===== config.mk =====
export PLATFORM = asap7
export DESIGN_NAME = mul_seq_ctrl
export DESIGN_NICKNAME = d
export VERILOG_FILES = /design/src/rtl/mul_seq_pkg.sv /design/src/rtl/mul_seq_ctrl.sv
export SDC_FILE = /design/constraint.sdc
export NUM_CORES = 1
export LEC_CHECK = 0
export BUFFER_PORTS_ARGS = -buffer_cell BUFx3_ASAP7_75t_R
export CORE_UTILIZATION = 35
export CORNER = BC
export CTS_CLUSTER_SIZE = 10
export DETAILED_ROUTE_END_ITERATION = 12
export PLACE_DENSITY = 0.57
export SYNTH_ARGS = -nofsm -noshare
export SYNTH_HDL_FRONTEND = slang
export SYNTH_SLANG_ARGS = --single-unit
export TNS_END_PERCENT = 20

===== constraint.sdc =====
# times in ps, capacitances in fF
create_clock -name clk -period 178 [get_ports clk]
set_clock_uncertainty 5 [all_clocks]
set_input_delay 26.7 -clock clk [delete_from_list [all_inputs] [get_ports clk]]
set_output_delay 26.7 -clock clk [all_outputs]
set_load 2 [all_outputs]

===== src/rtl/mul_seq_pkg.sv =====
// -----------------------------------------------------------------------------
// mul_seq_pkg
// Shared definitions for the sequential multiply controller:
//   - default datapath / iteration counter widths
//   - controller state encoding
//   - operation codes understood by the shared ALU
//   - direction codes understood by the shared barrel Shifter
//   - helper that selects the partial product term for one iteration
// -----------------------------------------------------------------------------
package mul_seq_pkg;

  localparam int DATA_W_DEF = 32;
  localparam int CNT_W_DEF  = 5;

  typedef enum logic [2:0] {
    IDLE,
    ADD,
    SHL,
    SHR,
    DONE
  } state_t;

  localparam logic [1:0] OP_AND = 2'b00;
  localparam logic [1:0] OP_OR  = 2'b01;
  localparam logic [1:0] OP_ADD = 2'b10;
  localparam logic [1:0] OP_SLT = 2'b11;

  localparam logic SFT_LEFT  = 1'b1;
  localparam logic SFT_RIGHT = 1'b0;

  // The multiplicand is added into the accumulator only when the current
  // multiplier LSB is set; otherwise the ALU adds zero.
  function automatic logic [DATA_W_DEF-1:0] partial_term(
    input logic                  mult_bit,
    input logic [DATA_W_DEF-1:0] multiplicand
  );
    return mult_bit ? multiplicand : '0;
  endfunction

endpackage


===== src/rtl/mul_seq_ctrl.sv =====
// -----------------------------------------------------------------------------
// mul_seq_ctrl
// Multi-cycle 32x32 unsigned multiplier (low 32 bits kept) built by
// sequencing an external shared ALU and barrel Shifter with the classic
// shift-and-add algorithm: per iteration ADD (P += Q[0] ? M : 0), SHL
// (M <<= 1), SHR (Q >>= 1).
//
// Build option:
//   MUL_SEQ_EARLY_TERM_EN - when defined, the job finishes as soon as the
//                           shifted multiplier becomes zero instead of
//                           always running all 32 iterations.
//
// Ports:
//   clk, rst                 clock, synchronous active-high reset
//   start_valid/start_ready  request handshake (ready only in IDLE)
//   in_a, in_b               multiplicand / multiplier, captured on handshake
//   out_valid/out_ready      response handshake (valid only in DONE)
//   product                  low 32 bits of in_a*in_b, 0 when not valid
//   alu_*                    drive / result of the shared ALU
//   sft_*                    drive / result of the shared Shifter
// -----------------------------------------------------------------------------
module mul_seq_ctrl
  import mul_seq_pkg::*;
#(
  parameter int DATA_W = DATA_W_DEF,
  parameter int CNT_W  = CNT_W_DEF
) (
  input  logic              clk,
  input  logic              rst,

  input  logic              start_valid,
  output logic              start_ready,
  input  logic [DATA_W-1:0] in_a,
  input  logic [DATA_W-1:0] in_b,

  output logic              out_valid,
  input  logic              out_ready,
  output logic [DATA_W-1:0] product,

  output logic [DATA_W-1:0] alu_src1,
  output logic [DATA_W-1:0] alu_src2,
  output logic              alu_invert_a,
  output logic              alu_invert_b,
  output logic [1:0]        alu_operation,
  input  logic [DATA_W-1:0] alu_result,

  output logic              sft_left_right,
  output logic [CNT_W-1:0]  sft_shamt,
  output logic [DATA_W-1:0] sft_src,
  input  logic [DATA_W-1:0] sft_result
);

  state_t            state;
  logic [DATA_W-1:0] p_reg;
  logic [DATA_W-1:0] m_reg;
  logic [DATA_W-1:0] q_reg;
  logic [CNT_W-1:0]  cnt;
  logic              last_iter;

  // The ALU is only ever used for plain addition.
  assign alu_invert_a = 1'b0;
  assign alu_invert_b = 1'b0;

  // Decide in SHR whether this iteration is the final one. The normal build
  // always runs the full count; the early-termination build also stops once
  // no set multiplier bits remain, since further ADDs would only add zero.
  always_comb begin
    last_iter = (cnt == CNT_W'(DATA_W - 1));
`ifdef MUL_SEQ_EARLY_TERM_EN
    if (sft_result == '0) begin
      last_iter = 1'b1;
    end
`else
    last_iter = last_iter;
`endif
  end

  // Single FSM block. All ALU/Shifter drives are registered: they are loaded
  // on the edge that enters the state using them, and cleared on every other
  // edge so they read zero outside their active state. Values loaded on entry
  // use the register contents as they will be after that same edge (e.g. the
  // freshly shifted Q coming back from the Shifter when SHR loops to ADD).
  always_ff @(posedge clk) begin
    if (rst) begin
      state          <= IDLE;
      p_reg          <= '0;
      m_reg          <= '0;
      q_reg          <= '0;
      cnt            <= '0;
      start_ready    <= 1'b1;
      out_valid      <= 1'b0;
      product        <= '0;
      alu_src1       <= '0;
      alu_src2       <= '0;
      alu_operation  <= OP_AND;
      sft_src        <= '0;
      sft_left_right <= SFT_RIGHT;
      sft_shamt      <= '0;
    end else begin
      alu_src1       <= '0;
      alu_src2       <= '0;
      alu_operation  <= OP_AND;
      sft_src        <= '0;
      sft_left_right <= SFT_RIGHT;
      sft_shamt      <= '0;

      case (state)
        IDLE: begin
          if (start_valid && start_ready) begin
            m_reg         <= in_a;
            q_reg         <= in_b;
            p_reg         <= '0;
            cnt           <= '0;
            start_ready   <= 1'b0;
            state         <= ADD;
            alu_src1      <= '0;
            alu_src2      <= partial_term(in_b[0], in_a);
            alu_operation <= OP_ADD;
          end
        end

        ADD: begin
          p_reg          <= alu_result;
          state          <= SHL;
          sft_src        <= m_reg;
          sft_left_right <= SFT_LEFT;
          sft_shamt      <= CNT_W'(1);
        end

        SHL: begin
          m_reg          <= sft_result;
          state          <= SHR;
          sft_src        <= q_reg;
          sft_left_right <= SFT_RIGHT;
          sft_shamt      <= CNT_W'(1);
        end

        SHR: begin
          q_reg <= sft_result;
          cnt   <= cnt + CNT_W'(1);
          if (last_iter) begin
            state     <= DONE;
            out_valid <= 1'b1;
            product   <= p_reg;
          end else begin
            state         <= ADD;
            alu_src1      <= p_reg;
            alu_src2      <= partial_term(sft_result[0], m_reg);
            alu_operation <= OP_ADD;
          end
        end

        DONE: begin
          // A start request in this cycle is deliberately not taken:
          // start_ready only rises once IDLE has been re-entered.
          if (out_valid && out_ready) begin
            state       <= IDLE;
            out_valid   <= 1'b0;
            product     <= '0;
            start_ready <= 1'b1;
          end
        end

        default: begin
          state       <= IDLE;
          out_valid   <= 1'b0;
          product     <= '0;
          start_ready <= 1'b1;
        end
      endcase
    end
  end

endmodule

* After elaboration in Yosys (flattened, before gate mapping)
Cells that the tools add are included.
Storage, ports and cells: bits in registers 242
Operators by class: $add $sub $neg 1, eq/ne operators 8, multiplexer cells 32, bitwise gates (word level) 3, reductions and logical operators 16
Operators with widths (number):
- case mux 32 bit (2 select lines) | 5
- two-way mux 32 bit | 9
- case mux 32 bit (3 select lines) | 1
- case mux 3 bit (5 select lines) | 1
- case mux 5 bit (2 select lines) | 1
- two-way mux 3 bit | 3
- OR reduction 3 bit | 3
- AND reduction 2 bit | 4
- equality test 3 x 2 -> 1 bit (second input constant) | 2
- two-way mux 1 bit | 6
- inequality test 2 bit (second input constant) | 3
- case mux 1 bit (3 select lines) | 2
- AND reduction 3 bit | 2
- nonzero test 2 bit | 3
- adder 5 x 1 -> 5 bit (second input constant) | 1
- equality test 5 bit (second input constant) | 1
- two-way mux 5 bit | 1
- two-way mux 2 bit | 2
- case mux 2 bit (2 select lines) | 1
- equality test 3 x 1 -> 1 bit (second input constant) | 1
- equality test 3 bit (second input constant) | 1
- zero test 3 bit | 1
- inverter 1 bit | 3
- logical AND 1 bit | 2
- OR reduction 2 bit | 1

* Depth between registers and ports, before layout
depth after elaboration 4, depth in mapped cells 7

* Worst setup path before layout
No wires, ideal clock.
path kind register to register, start point register state[1], end point register alu_src2[22], library setup time 15.0 ps, arrival time 176.8 ps, required time 158.0 ps, path slack -18.8 ps, stages on the path, launching flop included 7, cells stage by stage DFFHQNx1 AND2x4 BUFx3 AND4x2 BUFx2 AO32x1 AND2x2
Between the ends: longest elaborated chain between the ends 2, elaborated cells on any way between the ends 3, those cells by class 1 x eq/ne; 1 x mux; 1 x reduce/logical
Ends and longest elaborated chain:
- start: declaration | RTL line mul_seq_ctrl.sv:53 | state_t state;
- start signal: assignment | RTL line mul_seq_ctrl.sv:85 | state <= IDLE;
- start signal: assignment | RTL line mul_seq_ctrl.sv:115 | state <= ADD;
- start signal: assignment | RTL line mul_seq_ctrl.sv:124 | state <= SHL;
- equality test 3 x 2 -> 1 bit / zero test 3 bit (equally long branches) | RTL line mul_seq_ctrl.sv:107 | case (state)
- case mux 32 bit (2 select lines) * | RTL line mul_seq_ctrl.sv:107
- end signal: assignment | RTL line mul_seq_ctrl.sv:117 | alu_src2 <= partial_term(in_b[0], in_a);
- end signal: assignment | RTL line mul_seq_ctrl.sv:148 | alu_src2 <= partial_term(sft_result[0], m_reg);
- end: declaration | RTL line mul_seq_ctrl.sv:41 | output logic [DATA_W-1:0] alu_src2,
Mark *: on every way between the ends. The rest lies on a longest branch, timed or not. A chain may end at the register's enable or synchronous reset.

* Final worst setup path
start point register state[1], end point register q_reg[15]
Between the ends: longest elaborated chain between the ends 3, elaborated cells on any way between the ends 6, those cells by class 2 x eq/ne; 1 x mux; 3 x reduce/logical
Ends and longest elaborated chain:
- equality test 3 x 2 -> 1 bit / zero test 3 bit (equally long branches) | RTL line mul_seq_ctrl.sv:107
- nonzero test 2 bit (no source line) / inequality test 2 bit (equally long branches)
- AND reduction 2 bit (no source line)
- end signal: assignment | RTL line mul_seq_ctrl.sv:111 | q_reg <= in_b;
- end signal: assignment | RTL line mul_seq_ctrl.sv:139 | q_reg <= sft_result;
- end: declaration | RTL line mul_seq_ctrl.sv:56 | logic [DATA_W-1:0] q_reg;
Parallel ways exist; a longest one is shown, timed or not.

==> reports/qor_table.md <==
| Quantity | Reported |
| --- | --- |
| Status | complete, but fails checks |
| Violations in the final reports | setup timing |
| Growth of design area from synthesis to finish | 46.0% |
| M4 Routed Length | 549 um |
| Max Slew Vio Count | 0 |
| M2 layer wirelength in the final routing | 1730 um |
| Power per standard cell area | 25900 nW/um2 |
| Register share of total power | 0.418 |
| N_diodes | 0 |
| Clock latency on the worst-skew pair | 76 ps |
| Start-to-end type of the worst setup path | register to register |
| Required arrival time at the worst endpoint | 243 ps |
| Slowest cell on crit path | DFFHQNx2_ASAP7_75t_R |
| Internal Dissipation | 0.00413 W |
| Family of cells with the greatest summed delay on the critical path | simple AND/OR/NAND/NOR gates |
| Detailed-route via count | 14.2k |
| # placed instances | 1555 |
| Antenna Nets Post-Route | 0 |
| P_sw | 0.00157 W |
| Final design area excluding fillers | 220 um2 |
| Weighted congestion at the end of routability-driven global placement | 0.567 |
| Library cell with the largest summed area after synthesis | DFFHQNx1_ASAP7_75t_R |
| Portion of the clock cycle consumed by the worst path in the final layout | 1.13 |
| Number of I/O pins | 272 |
| Worst slew margin relative to its limit | 0.728 |
| Share of the synthesized area in the top cell type | 0.458 |
| TritonCTS Buffers | 29 |
| Leakage power figure | 149 nW |
| Clock tree from TritonCTS | built |
| Number of optimization iterations in the first detailed-route pass | 6 |
| Vias in the first global route | 13.1k |
| Worst vdd ir | 9.27 mV |
| Half-perimeter wire length after placement | 3030 um |
| Minimum period implied by the final worst setup slack | 202 ps |
| Die ar. | 518 um2 |
| Part of the power in combinational logic | 0.304 |
| Drt wl/cell | 2.38 um |
| Remaining Overflow, GRT | 0 |
| Fin Setup TNS | -1802 ps |
| Worst Tran Pin Value | 87.0 ps |
| Most common cell in the synthesized netlist | DFFHQNx1_ASAP7_75t_R |
| Total global routing track utilization | 0.104 |
| Share of the yosys chip area belonging to registers | 0.458 |
| Critical Path, Cell by Cell | NAND2x1 > OR4x2 > BUFx12f > AO221x1 > OA211x2 |
| Biggest cell delay along the critical path | 50 ps |
| Remaining routing DRC violations | 0 |
| Async SR Flop Fraction | 0 |
| Synthesized netlist cell count | 1163 |
| Chip height | 22.8 um |
| Fraction of final layout cells sized beyond drive strength 1 | 0.570 |
| Final Hold Fails | 0 |
| Worst slack at placement | -20.7 ps |
| Max FO, Critical Path | 30 |
| Depth of the CTS H-tree | 1 |
| RSZ-0062 raised after global routing | true |
| Maximum number of buffers from clock root to sink | 3 |
| First-pass GRT wire length | 6880 um |
| Clock sink total | 237 |
| Per-cell via count in the routed design | 7.10 |
| Top cells by area, synth | DFFHQNx1_ASAP7_75t_R (46%), INVx1_ASAP7_75t_R (6.8%), BUFx2_ASAP7_75t_R (5.8%) |
| Kind of path behind the tightest hold check | primary input to register |
| Overall routed net length | 4780 um |
| Cell at the root of the clock tree | BUFx4_ASAP7_75t_R |
| Standard cell core area | 424 um2 |
| Largest net degree at the start of global routing | 39 |
| Starting utilization of the core area | 0.355 |
| DP Area | 180 um2 |
| Buffers & Inverters on Critical Path | 1 |
| Yosys warnings | 1 |
| Arrival time at the worst endpoint | 267 ps |
| Crit start category | register |
| Non-filler cells, final | 2007 |
| Fill cell total of the finished layout | 2011 |
| F_max | 4.96 GHz |
| Clock network fraction of design power | 0.278 |
| Cell variety after synth | 33 |
| Width of the die | 22.8 um |
| Most instantiated cells after synthesis | DFFHQNx1_ASAP7_75t_R (237), INVx1_ASAP7_75t_R (236), BUFx2_ASAP7_75t_R (119), OA21x2_ASAP7_75t_R (74), AND5x1_ASAP7_75t_R (63) |
| Number of buffers added on ports | 264 |
| Final setup slack of the worst path | -23.5 ps |
| Mean instance size in the synthesized netlist | 0.130 um2 |
| Total length of routed M3 wires | 2300 um |
| Synth Flop Type | DFFHQNx1_ASAP7_75t_R |
| CTS clk-pin slew, worst paths | 12 ps |
| CP Capture Type | register |
| Synth Cell Area | 151 um2 |
| Final Setup Violations | 188 |
| # Max-Cap Violations | 0 |
| Register bit count reported by yosys | 237 |
| Number of violations reported at the end of detailed-routing iteration 0 | 436 |
| Post-layout nets | 1974 |
| Share of total power consumed by net switching | 0.276 |
| Number of rows created at floorplan | 76 |
==> power groups by stage <==
stage	sequential (W)	combinational [W]	clock [W]
after floorplan	0.00243	0.000989	0
after global placement	0.00244	0.00137	0
after detailed placement	0.00244	0.00137	0
after CTS	0.00238	0.00165	0.00160
after global routing	0.00239	0.00180	0.00167
final	0.00238	0.00174	0.00159
==> worst min-delay path: cells and delay by family <==
kind / cells / cell delay, ps
buffers and inverters: 4 / 48
AO/OA/AOI/OAI: 1 / 21
==> kinds of logic (layout without fill, tap and decap cells) <==
family,Yosys count,after routing,share of synthesized area
buffers and inverters,369,1054,0.137
AOI/OAI and AO/OA,314,314,0.245
and+or+nand+nor,242,243,0.159
DFF,237,237,0.458
other,1,7,0.000290
==> area by class of cell <==
cell class | count | area (um2) | share of cell area
Clock buffer | 44 | 6.37 | 0.0289
Inverter | 237 | 10.4 | 0.0474
Multi-Input combinational cell | 557 | 62.1 | 0.282
Sequential cell | 237 | 69.2 | 0.314
Tap cell | 152 | 4.43 | 0.0201
Tie cell | 7 | 0.306 | 0.00139
Timing Repair Buffer | 773 | 67.3 | 0.306
==> worst paths after layout <==
kind / from / to / slack, ps / depth (start not counted)
setup reg to reg: state[1] / q_reg[15] / -24 / 5
setup / recovery: state[1] / q_reg[15] / -24 / 5
hold / removal: sft_result[18] / q_reg[18] / 5 / 5
hold reg to reg: p_reg[2] / alu_src1[2] / 36 / 2
==> per-layer routing <==
metal / part of all wire / global-route usage
M2: 0.36 / 0.236
M3: 0.48 / 0.214
M4: 0.11 / 0.0301
M5: 0.042 / 0.0247
M6: 0 / 0
M7: 0.00063 / 0
==> cells in the final DEF, fill, tap and decap left out, types with 35 or more instances in the layout <==
cell	instances
AO21x1_ASAP7_75t_R	35
DFFHQNx1_ASAP7_75t_R	234
BUFx3_ASAP7_75t_R	315
AND2x2_ASAP7_75t_R	35
AND3x1_ASAP7_75t_R	36
OA21x2_ASAP7_75t_R	74
AND5x1_ASAP7_75t_R	63
BUFx2_ASAP7_75t_R	389
BUFx6f_ASAP7_75t_R	63
INVx1_ASAP7_75t_R	234
OA211x2_ASAP7_75t_R	58
==> per-stage QoR <==
step | hold slack (ps) | total power (W) | utilization
after global placement | 36.8 | 0.00381 | 0.424
final | 4.74 | 0.00571 | 0.519
after CTS | -11.3 | 0.00564 | 0.503
after floorplan | 26.1 | 0.00342 | -
after global routing | -0.387 | 0.00585 | 0.519
after detailed placement | 36.7 | 0.00382 | 0.424
==> repair_timing <==
item / 4_1_cts / 5_1_grt
setup buffers: 10 / 5
setup endpoints to repair: 200 / 224
resized for setup: 55 / 45
hold buffers: 324 / 57
endpoints found under the hold margin: 153 / 65
pin swaps: 17 / 53
gates cloned: 8 / 6
No activity file was read; power rests on OpenSTA's default activity.
